--- config.mk ---
export PLATFORM = asap7
export DESIGN_NAME = flu_frame_len
export DESIGN_NICKNAME = d
export VERILOG_FILES = /design/src/rtl/flu_debug_checker_pkg.sv /design/src/rtl/flu_frame_len.sv
export SDC_FILE = /design/constraint.sdc
export NUM_CORES = 1
export LEC_CHECK = 0
export BUFFER_PORTS_ARGS = -buffer_cell BUFx2_ASAP7_75t_R
export CAP_MARGIN = 20
export CORE_MARGIN = 1.5
export CORE_UTILIZATION = 45
export CORNER = WC
export CTS_BUF_LIST = BUFx2_ASAP7_75t_R
export CTS_CLUSTER_SIZE = 12
export DETAILED_ROUTE_END_ITERATION = 10
export PLACE_DENSITY = 0.66
export SYNTH_ARGS = -nofsm -noshare
export SYNTH_HDL_FRONTEND = slang
export SYNTH_SLANG_ARGS = --single-unit
export TNS_END_PERCENT = 100
--- constraint.sdc ---
# times in ps, capacitances in fF
create_clock -name clk -period 760 [get_ports clk]
set_clock_uncertainty 5 [all_clocks]
set_input_delay 76 -clock clk [delete_from_list [all_inputs] [get_ports clk]]
set_output_delay 76 -clock clk [all_outputs]
set_load 3 [all_outputs]
--- src/rtl/flu_debug_checker_pkg.sv ---
// Shared definitions for the FLU debug checker: MI32 register byte offsets,
// reset values of the programmable registers and the frame FSM state type.
package flu_debug_checker_pkg;

    // MI32 register byte offsets
    localparam logic [31:0] REG_CTRL      = 32'h00;
    localparam logic [31:0] REG_PATTERN   = 32'h04;
    localparam logic [31:0] REG_MIN_LEN   = 32'h08;
    localparam logic [31:0] REG_MAX_LEN   = 32'h0C;
    localparam logic [31:0] REG_FRAMES_LO = 32'h10;
    localparam logic [31:0] REG_FRAMES_HI = 32'h14;
    localparam logic [31:0] REG_BYTES_LO  = 32'h18;
    localparam logic [31:0] REG_BYTES_HI  = 32'h1C;
    localparam logic [31:0] REG_ERR_FRAME = 32'h20;
    localparam logic [31:0] REG_ERR_LEN   = 32'h24;
    localparam logic [31:0] REG_LAST_LEN  = 32'h28;

    // Reset values of the programmable registers
    localparam logic [31:0] PATTERN_RST = 32'hFFFF_FFFF;
    localparam logic [15:0] MIN_LEN_RST = 16'd60;
    localparam logic [15:0] MAX_LEN_RST = 16'd1526;

    typedef enum logic [0:0] {
        StIdle,
        StFrame
    } frame_state_e;

endpackage

--- src/rtl/flu_frame_len.sv ---
// Frame framing checker and length accumulator for a FLU stream.
// Ports:
//   clk, reset       : clock, synchronous active-high reset
//   xfer             : a word is transferred this cycle
//   sop, eop         : start / end of frame flags of the word
//   sop_pos, eop_pos : SOP block index, last valid byte index
//   frame_done       : one-cycle strobe, a frame completed (registered)
//   frame_len        : length of the completed frame in bytes (valid with frame_done)
//   err_framing      : one-cycle strobe, framing violation seen (registered)
module flu_frame_len
    import flu_debug_checker_pkg::*;
#(
    parameter int unsigned DATA_WIDTH    = 512,
    parameter int unsigned SOP_POS_WIDTH = 3,
    parameter int unsigned EOP_POS_WIDTH = 6
) (
    input  logic                     clk,
    input  logic                     reset,
    input  logic                     xfer,
    input  logic                     sop,
    input  logic                     eop,
    input  logic [SOP_POS_WIDTH-1:0] sop_pos,
    input  logic [EOP_POS_WIDTH-1:0] eop_pos,
    output logic                     frame_done,
    output logic [15:0]              frame_len,
    output logic                     err_framing
);

    localparam int unsigned BW   = DATA_WIDTH / 8;
    localparam int unsigned GRAN = BW >> SOP_POS_WIDTH;

    frame_state_e state_q, state_d;
    logic [15:0]  acc_q, acc_d;
    logic         done_d, err_d;
    logic [15:0]  len_d;

    logic [15:0] sop_off, eop_ext, open_acc, cont_acc, end_len;
    logic [16:0] cont_sum, end_sum;
    logic        eop_before_sop;

    assign sop_off        = 16'(sop_pos) * 16'(GRAN);
    assign eop_ext        = 16'(eop_pos);
    assign open_acc       = 16'(BW) - sop_off;
    assign eop_before_sop = eop_ext < sop_off;

    // 17-bit sums so the 16-bit accumulator and lengths can saturate at 0xFFFF
    assign cont_sum = {1'b0, acc_q} + 17'(BW);
    assign end_sum  = {1'b0, acc_q} + {1'b0, eop_ext} + 17'd1;
    assign cont_acc = cont_sum[16] ? 16'hFFFF : cont_sum[15:0];
    assign end_len  = end_sum[16] ? 16'hFFFF : end_sum[15:0];

    always_comb begin
        state_d = state_q;
        acc_d   = acc_q;
        done_d  = 1'b0;
        len_d   = '0;
        err_d   = 1'b0;
        if (xfer) begin
            unique case (state_q)
                StIdle: begin
                    if (!sop) begin
                        err_d = eop;
                    end else if (eop && !eop_before_sop) begin
                        done_d = 1'b1;
                        len_d  = eop_ext - sop_off + 16'd1;
                    end else begin
                        // EOP before SOP with no open frame is an orphan EOP
                        err_d   = eop;
                        acc_d   = open_acc;
                        state_d = StFrame;
                    end
                end
                StFrame: begin
                    if (!sop && !eop) begin
                        acc_d = cont_acc;
                    end else if (!sop) begin
                        done_d  = 1'b1;
                        len_d   = end_len;
                        state_d = StIdle;
                    end else if (eop && eop_before_sop) begin
                        // Back-to-back: current frame ends, next one opens in the same word
                        done_d = 1'b1;
                        len_d  = end_len;
                        acc_d  = open_acc;
                    end else begin
                        // SOP inside an open frame: drop it and restart at the new SOP
                        err_d = 1'b1;
                        acc_d = open_acc;
                    end
                end
                default: state_d = StIdle;
            endcase
        end
    end

    always_ff @(posedge clk) begin
        if (reset) begin
            state_q     <= StIdle;
            acc_q       <= '0;
            frame_done  <= 1'b0;
            frame_len   <= '0;
            err_framing <= 1'b0;
        end else begin
            state_q     <= state_d;
            acc_q       <= acc_d;
            frame_done  <= done_d;
            frame_len   <= len_d;
            err_framing <= err_d;
        end
    end

endmodule

==> impl_summary.md, run 1 <==
Critical path
The arrival time of the worst setup path is 557 ps. The reg-to-reg startpoint is acc_q[2]. The critical path required time is 810 ps. The critical path's slowest cell is DFFHQNx1. STA classifies the critical path startpoint as a flop. The critical path is of the reg -> reg type. The worst stage delay on the critical path is 124 ps. The start point of the critical path is acc_q[2]. The cell type group with the largest total delay on the critical path is compound AO/OA/AOI/OAI gates.

The critical path goes through AND2x2, FAx1, MAJx2, OA21x2, AO21x1, AND2x2, OA21x2. Together, buffers and inverters on the worst path number 0. The type of destination of the critical path is a flop. Of all nets on the critical path, the largest fanout is 12.

CTS
The root buffer cell chosen for the clock tree is BUFx2. Clock-pin slew was measured on the worst setup and hold paths at 53 ps. The clock drives 33 sinks. The number of resized instances in the post-cts repair step is 0. The clock passes through at most 2 buffers. After clock tree synthesis, the setup repair step added 0 buffers.

The number of buffers inserted for hold repair after clock tree synthesis is 0. TritonCTS built the clock tree. The maximum level of the CTS H-tree is 2.

The later pin in the worst-skew pair is clocked with a latency of 79 ps. The total CTS buffers is 5.

Logic synthesis
After synthesis, the largest area contributor takes up 29.28% of total cell area. The cell area that synthesis handed to floorplanning was 32.86 um^2. The number of nets handed over by synthesis was 280. The sequential-to-total area share from yosys stat is 29.28%. The number of instances in the synthesized netlist is 263. By area the synthesized netlist is led by DFFHQNx1, XNOR2x2, OA21x2. The number of unique standard cell types used by synthesis is 39. The register bit count reported by yosys is 33.

Averaged over all synthesized cells, the footprint is 0.1250 um^2. The count of yosys warnings during synthesis is 1. The biggest area contributor in the post-synthesis netlist is DFFHQNx1.

Final layout
The core utilization of the finished layout is 50.45%. In the final design database the tool counted 299 nets. The library cell used most frequently in the layout, excluding fill and tap cells, is INVx1.

The share of cells above drive strength 1 is 44.17%. In the layout the commonest cells are INVx1, BUFx2, DFFHQNx1. The number of filler cells placed in the layout is 387.

After routing the design area is 36.03 um^2. The repair_antennas step left the layout with diodes totalling 0. The count of cells in the finished layout, fillers not included, comes to 345.

The post-synthesis to final-layout area growth is 9.628%.

Timing
Setup violations remaining at the end of the flow were counted as 0. The max-slew violation count is 0. The final hold violation count is 0.

Setup repair after global routing left no endpoint under its margin. The worst path needs 507.7 ps of the cycle, external delays included. At the pin with the least slew margin, the transition time is 137.8 ps. The worst path uses 66.80% of the clock period.

Setup slack closes at 252.3 ps. The timing-limited maximum frequency is 1970 MHz. The summed negative setup slack over all endpoints is 0 ps. The tightest slew margin relative to the limit is 56.95%.

Placement
The count of buffers from port buffering is 31. Summing all placed instances gives a cell area of 35.46 um^2. The HPWL after detailed placement is 460.4 um. Counting tap cells, the placed design contains a total of 337 instances. Timing analysis after detailed placement gives a worst setup slack of 252.2 ps. The global placement routability congestion is 0.5337.

Floorplanning
The area of the placeable core is 71.41 um^2. In this run the count of I/O pins placed on the die edge is 32. The overall die area is 133.3 um^2. For this configuration, the core starts out at a cell density of 46.02%. The floorplan has 31 rows. The die height is 11.55 um. The die span in x is 11.55 um.

Run status
The run finished with clean final reports.

Routing
For this block, the routed nets add up to 584 um of wire. The routed layout has 2201 vias. Before antenna repair, the detailed router went through 2 iterations.

Dividing the detail-routed via count by the number of cells gives 6.380. For this run, design rule violations remaining after detail routing come to 0. The number of DRC violations after detailed-routing iteration 0 is 62. The average wire length per cell after detail routing is 1.693 um. The count of nets left with antenna violations once routing finished came out at 0.

GRT
The number of global-route vias before repair is 2096. Global routing finished with a remaining overflow of 0. Entering global routing, the biggest net connects 19 pins.

The first global-routing pass estimated 967 um of wire. The overall routing resource usage is 5.496%.

Min path
The worst hold path begins at reset. The min-delay analysis places its worst path in the category in -> reg.

Pwr
The maximum VDD drop is 0.0006339 V. In this run the static leakage power is 447.9 nW. Power spread over the standard cell area amounts to 2252 nW/um^2.

Run
The number of violations of the max-capacitance limit is 0.
through the flow:
step / hold WS, ps / total power, mW
after floorplan: 89.67 / 0.05915
after CTS: 33.29 / 0.08162
final: 33.31 / 0.08114
after detailed placement: 99.69 / 0.06229
after global routing: 34.42 / 0.08376
after global placement: 99.85 / 0.06224
per-layer routing:
layer	routed length (um)	track usage, %	part of all wire, %	vias to the layer above
M2	236	12.34	40	1188
M5	21	1.952	3.6	0
M1	-	-	-	909
M7	0	0	0	-
M6	0	0	0	0
M4	39	1.596	6.7	22
M3	286	10.82	49	82
cell families (layout without fill, tap and decap cells):
family | count (synthesis) | in the layout | share of synthesized area, %
xor gates and xnor gates | 21 | 21 | 10.25
buffers and inverters | 63 | 83 | 10.34
AOI/OAI and AO/OA | 78 | 78 | 29.37
and+or+nand+nor | 62 | 62 | 17.70
adders and majority gates | 6 | 6 | 3.061
DFF | 33 | 33 | 29.28
registers in the layout, indices dropped and copies added (netlist names):
| name | flops |
|---|---|
| acc_q | 14 |
| err_framing | 1 |
| frame_done | 1 |
| frame_len | 16 |
| state_q | 1 |
worst paths after layout:
path                                      to  slack, ps  depth (start not counted)
worst min-delay path                acc_q[6]         33                          2
worst max register to register  frame_len[7]        252                          7
worst max-delay path            frame_len[7]        252                          7
worst min register to register      acc_q[6]         99                          1
cell usage after synthesis, drive strengths merged:
| library cell | count |
|---|---|
| FA | 3 |
| OAI22 | 2 |
| NOR2 | 9 |
| OA21 | 21 |
| AND2 | 17 |
| OAI21 | 6 |
| INV | 44 |
| AO22 | 6 |
| OR3 | 4 |
| XNOR2 | 18 |
| OA222 | 1 |
| AO32 | 4 |
| AOI211 | 5 |
| MAJ | 3 |
| AND3 | 6 |
| AO21 | 13 |
| AOI221 | 3 |
| DFFHQN | 33 |
| NAND2 | 11 |
| AOI22 | 2 |
| BUF | 19 |
| AO221 | 1 |
| OA22 | 1 |
| OR5 | 2 |
| OR2 | 8 |
| OR4 | 4 |
| AOI21 | 2 |
| AO31 | 3 |
| OA211 | 8 |
| XOR2 | 3 |
| NAND3 | 1 |
power by group:
part / leakage, nW / switching, mW / internal (mW)
Clock: 7.43 / 0.0137 / 0.00696
Combinational: 356 / 0.00903 / 0.00886
Sequential: 84.1 / 0.000917 / 0.0413
cell type report:
| cell class | instances | area (um^2) | area share (%) |
|---|---|---|---|
| Clock buffer | 6 | 0.4374 | 1.214 |
| Clock inverter | 2 | 0.1312 | 0.3642 |
| Inverter | 44 | 1.925 | 5.342 |
| Multi-Input combinational cell | 167 | 19.84 | 55.08 |
| Sequential cell | 33 | 9.623 | 26.71 |
| Tap cell | 62 | 1.808 | 5.018 |
| Timing Repair Buffer | 31 | 2.260 | 6.273 |
(Power assumes the default switching activity.)
==> run 2: changes to the inputs <==
==> constraint.sdc (replaced) <==
# times in ps, capacitances in fF
create_clock -name clk -period 520 [get_ports clk]
set_clock_uncertainty 5 [all_clocks]
set_input_delay 52 -clock clk [delete_from_list [all_inputs] [get_ports clk]]
set_output_delay 52 -clock clk [all_outputs]
set_load 3 [all_outputs]
==> run 2 against run 1 <==
  * Critical path depth unchanged
  * Worst hold slack lost 25 ps
  * Setup slack lost 210 ps
  * Non-clock buffer count increased by 9
  * Clock power rose by 46%
  * Global-route usage hardly changed
  * Fmax up 5.7%
  * Cell count is 2.6% higher
  * Design area is 1.8% higher
  * Critical endpoint unchanged
  * Highest routed layer unchanged
==> impl_summary.md, run 2 (same netlist as run 1, synthesis figures left out) <==
Run status
The flow ran to the end, and the final reports show no timing, DRC or antenna violations.

Timing
The transition time of the tightest slew-check pin was 135.0 ps (-2.792 ps). The portion of the clock cycle consumed by the worst path in the final layout is 92.40% (+26 points). The timing-limited maximum frequency came to 2081 MHz (+5.7%). The final hold violation count is 0 (unchanged). The summed negative setup slack over all endpoints is 0 ps (unchanged).

The time the final worst path needs with I/O delays and setup is 480.5 ps (-27.21 ps). The tightest slew margin relative to the limit was 57.82% (+0.87 points). The max-slew violation count is 0 (unchanged).

The final number of setup-violating endpoints came to 0 (unchanged). Setup repair after global routing left no endpoint under its margin.

CTS
The number of resized instances in the post-cts repair step was 0 (unchanged). The maximum count of clock buffers along a single path is 2 (unchanged). The setup fix buffers added after clock tree synthesis was 0 (unchanged). The cell sitting at the root of the clock tree is a BUFx2. The clock insertion delay at the later pin of the skew report came to 78 ps (about the same). The clock sink count is 33 (unchanged).

The total CTS buffers is 5 (unchanged). TritonCTS built the clock tree. The clock-pin slew on the worst setup and hold paths was 51 ps (-2 ps). The number of buffers inserted for hold repair after clock tree synthesis is 0 (unchanged). The maximum level of the CTS H-tree is 2 (unchanged).

Floorplanning
The die height is 11.55 um (unchanged). The number of top-level pins was 32 (unchanged). The die span in x came to 11.55 um (unchanged).

The overall die area was 133.3 um^2 (unchanged). The area of the placeable core was 71.41 um^2 (unchanged). The effective utilization at floorplan is 46.02% (unchanged). The number of placement rows is 31 (unchanged).

Critical path
The sort of element at the start of the critical path is a flop. The worst reg2reg path endpoint is frame_len[7]. The worst stage delay on the critical path came to 107 ps (-17 ps). The buffers plus inverters on the worst setup path is 0 (unchanged). By startpoint and endpoint, the worst setup path is classified as reg -> reg. The number of gates on the worst path with buffers counted is 7 (unchanged). Following the worst setup path forward leads to its endpoint at frame_len[7].

The critical path's slowest cell is DFFHQNx1. The critical path goes through AND2x2, FAx1, MAJx2, OA21x2, AO21x1, AND2x2, OA21x2. The critical path required time is 570 ps (-239 ps). The maximum fanout encountered on the critical timing path was 12 (unchanged). The arrival time of the worst setup path was 531 ps (-26 ps). The type of destination of the critical path is a flop. The cell count of the worst reg-to-reg path is 7 (unchanged). The slack of the worst reg-to-reg path came to 40 ps (-213 ps). The start point of the critical path is acc_q[2]. Broken down by cell family, the worst path's largest delay share belongs to compound AO/OA/AOI/OAI gates. The worst register-to-register path begins at acc_q[2].

Run
The number of violations of the max-capacitance limit is 0 (unchanged).

Final layout
The largest registers in the layout are frame_len (16), acc_q (14). The core utilization of the finished layout is 51.37% (+0.92 points). The number of flip-flops in the largest register was 16 (unchanged).

Leaving out fill and tap cells, the most frequent cell in the layout is BUFx2. From synthesis to final layout, the design area changed by 11.62%. The count of non-filler cells in the finished layout is 354 (+2.6%). More flip-flops sit in one register than any other, and that register is frame_len.

The number of antenna diodes is 0 (unchanged). The share of cells above drive strength 1 was 45.89% (+1.7 points). The top cell types in the final layout, fill and taps aside, are BUFx2, INVx1, DFFHQNx1.

The final design instance area without fill is 36.68 um^2 (+1.8%). The final layout net count was 308 (+3.0%).

Pwr
The cell-internal power is 0.08384 mW (+47%). The post-route total power is 0.1189 mW (+47%). The part of the power in registers was 51.6% (-0.5 points). The static leakage was 461.2 nW (+3.0%).

The maximum VDD drop is 0.0008841 V (+39%). The proportion of power drawn by the clock network is 25.3% (about the same). The power density over the cells is 3241 nW/um^2 (+44%). The relative contribution of combinational cells to total power is 23.1% (+0.6 points). The power spent charging and discharging nets is 0.03458 mW (+46%).

The fraction of power spent switching nets is 29.09% (about the same).

Routing
The sum of routed wire length over all layers is 591 um (+1.2%). The number of DRC violations after detailed-routing iteration 0 is 55 (-11%). The number of detailed-routing iterations run before antenna repair was 4 (+2).

The post-detailed-route via-to-cell ratio was 6.257 (-1.9%). The count of vias placed by the detailed router was 2215 (+0.64%). The detailed-route DRC error count is 0 (unchanged). The number of routed nets with antenna violations is 0 (unchanged).

The average wire length per cell after detail routing is 1.669 um (-1.4%).

GRT
The final global-route overflow total is 0 (unchanged). The maximum number of pins on one net before global-route repair is 19 (unchanged). The wire length of the first global-routing pass was 966 um (-0.10%). The number of global-route vias before repair was 2132 (+1.7%). The overall routing resource usage was 5.480% (-0.016 points).

Placement
The count of buffers from port buffering is 31 (unchanged). The sum of net half-perimeters after detailed placement came to 479 um (+4.0%). The global placement routability congestion is 0.5347 (+0.19%). The cell area reported after detailed placement is 36.11 um^2 (+1.9%). The count of placed standard cells including taps is 346 (+2.7%).

Min path
The hold path depth is 2 (unchanged). The tightest min-delay check is of the in -> reg type.
run 2: changes by cell type in the layout (fill, tap and decap cells not counted):
cell / before / now
BUFx2: 37 / 46
run 2: cell type report:
class / count / area [um^2]
Fill cell: 393 / 34.73
Multi-Input combinational cell: 167 / 19.84
Sequential cell: 33 / 9.623
Timing Repair Buffer: 40 / 2.916
Inverter: 44 / 1.925
Tap cell: 62 / 1.808
Clock buffer: 6 / 0.4374
Clock inverter: 2 / 0.1312
run 2: stage by stage:
stage          hold slack (ps)  worst slack, ps
2_1_floorplan            65.67            23.71
3_3_place_gp             101.2            43.40
3_5_place_dp             101.5            36.24
4_1_cts                  9.253            37.70
5_1_grt                  8.426            21.01
6_report                 8.243            39.54
run 2: worst min-delay path by stage:
stage	startpoint	to	slack [ps]
5_1_grt	reset	acc_q[6]	8
2_1_floorplan	eop_pos[0]	frame_len[0]	66
3_3_place_gp	reset	acc_q[13]	101
4_1_cts	reset	acc_q[6]	9
6_report	reset	acc_q[6]	8
3_5_place_dp	reset	acc_q[13]	102
run 2: per-layer routing:
layer / wire length (um) / part of all wire [%] / up-vias / GRT usage, %
M7: 0 / 0 / - / 0
M6: 0 / 0 / 0 / 0
M5: 23 / 3.9 / 0 / 2.013
M4: 35 / 5.9 / 22 / 1.537
M3: 296 / 50 / 79 / 11.47
M2: 236 / 40 / 1187 / 11.49
M1: - / - / 927 / -
run 2: power groups by stage:
stage | logic, mW | registers, mW | clock network (mW)
after floorplan | 0.0224 | 0.0639 | 0
after global placement | 0.0274 | 0.0640 | 0
after detailed placement | 0.0275 | 0.0640 | 0
after CTS | 0.0275 | 0.0614 | 0.0302
after global routing | 0.0288 | 0.0615 | 0.0324
final | 0.0275 | 0.0614 | 0.0300
run 2: worst reg2reg max path, delay by kind of cell (launching register included):
family / cells / stage delay [ps]
compound gates: 3 / 145
flops: 1 / 107
simple gates: 2 / 103
fa+ha+maj: 2 / 98
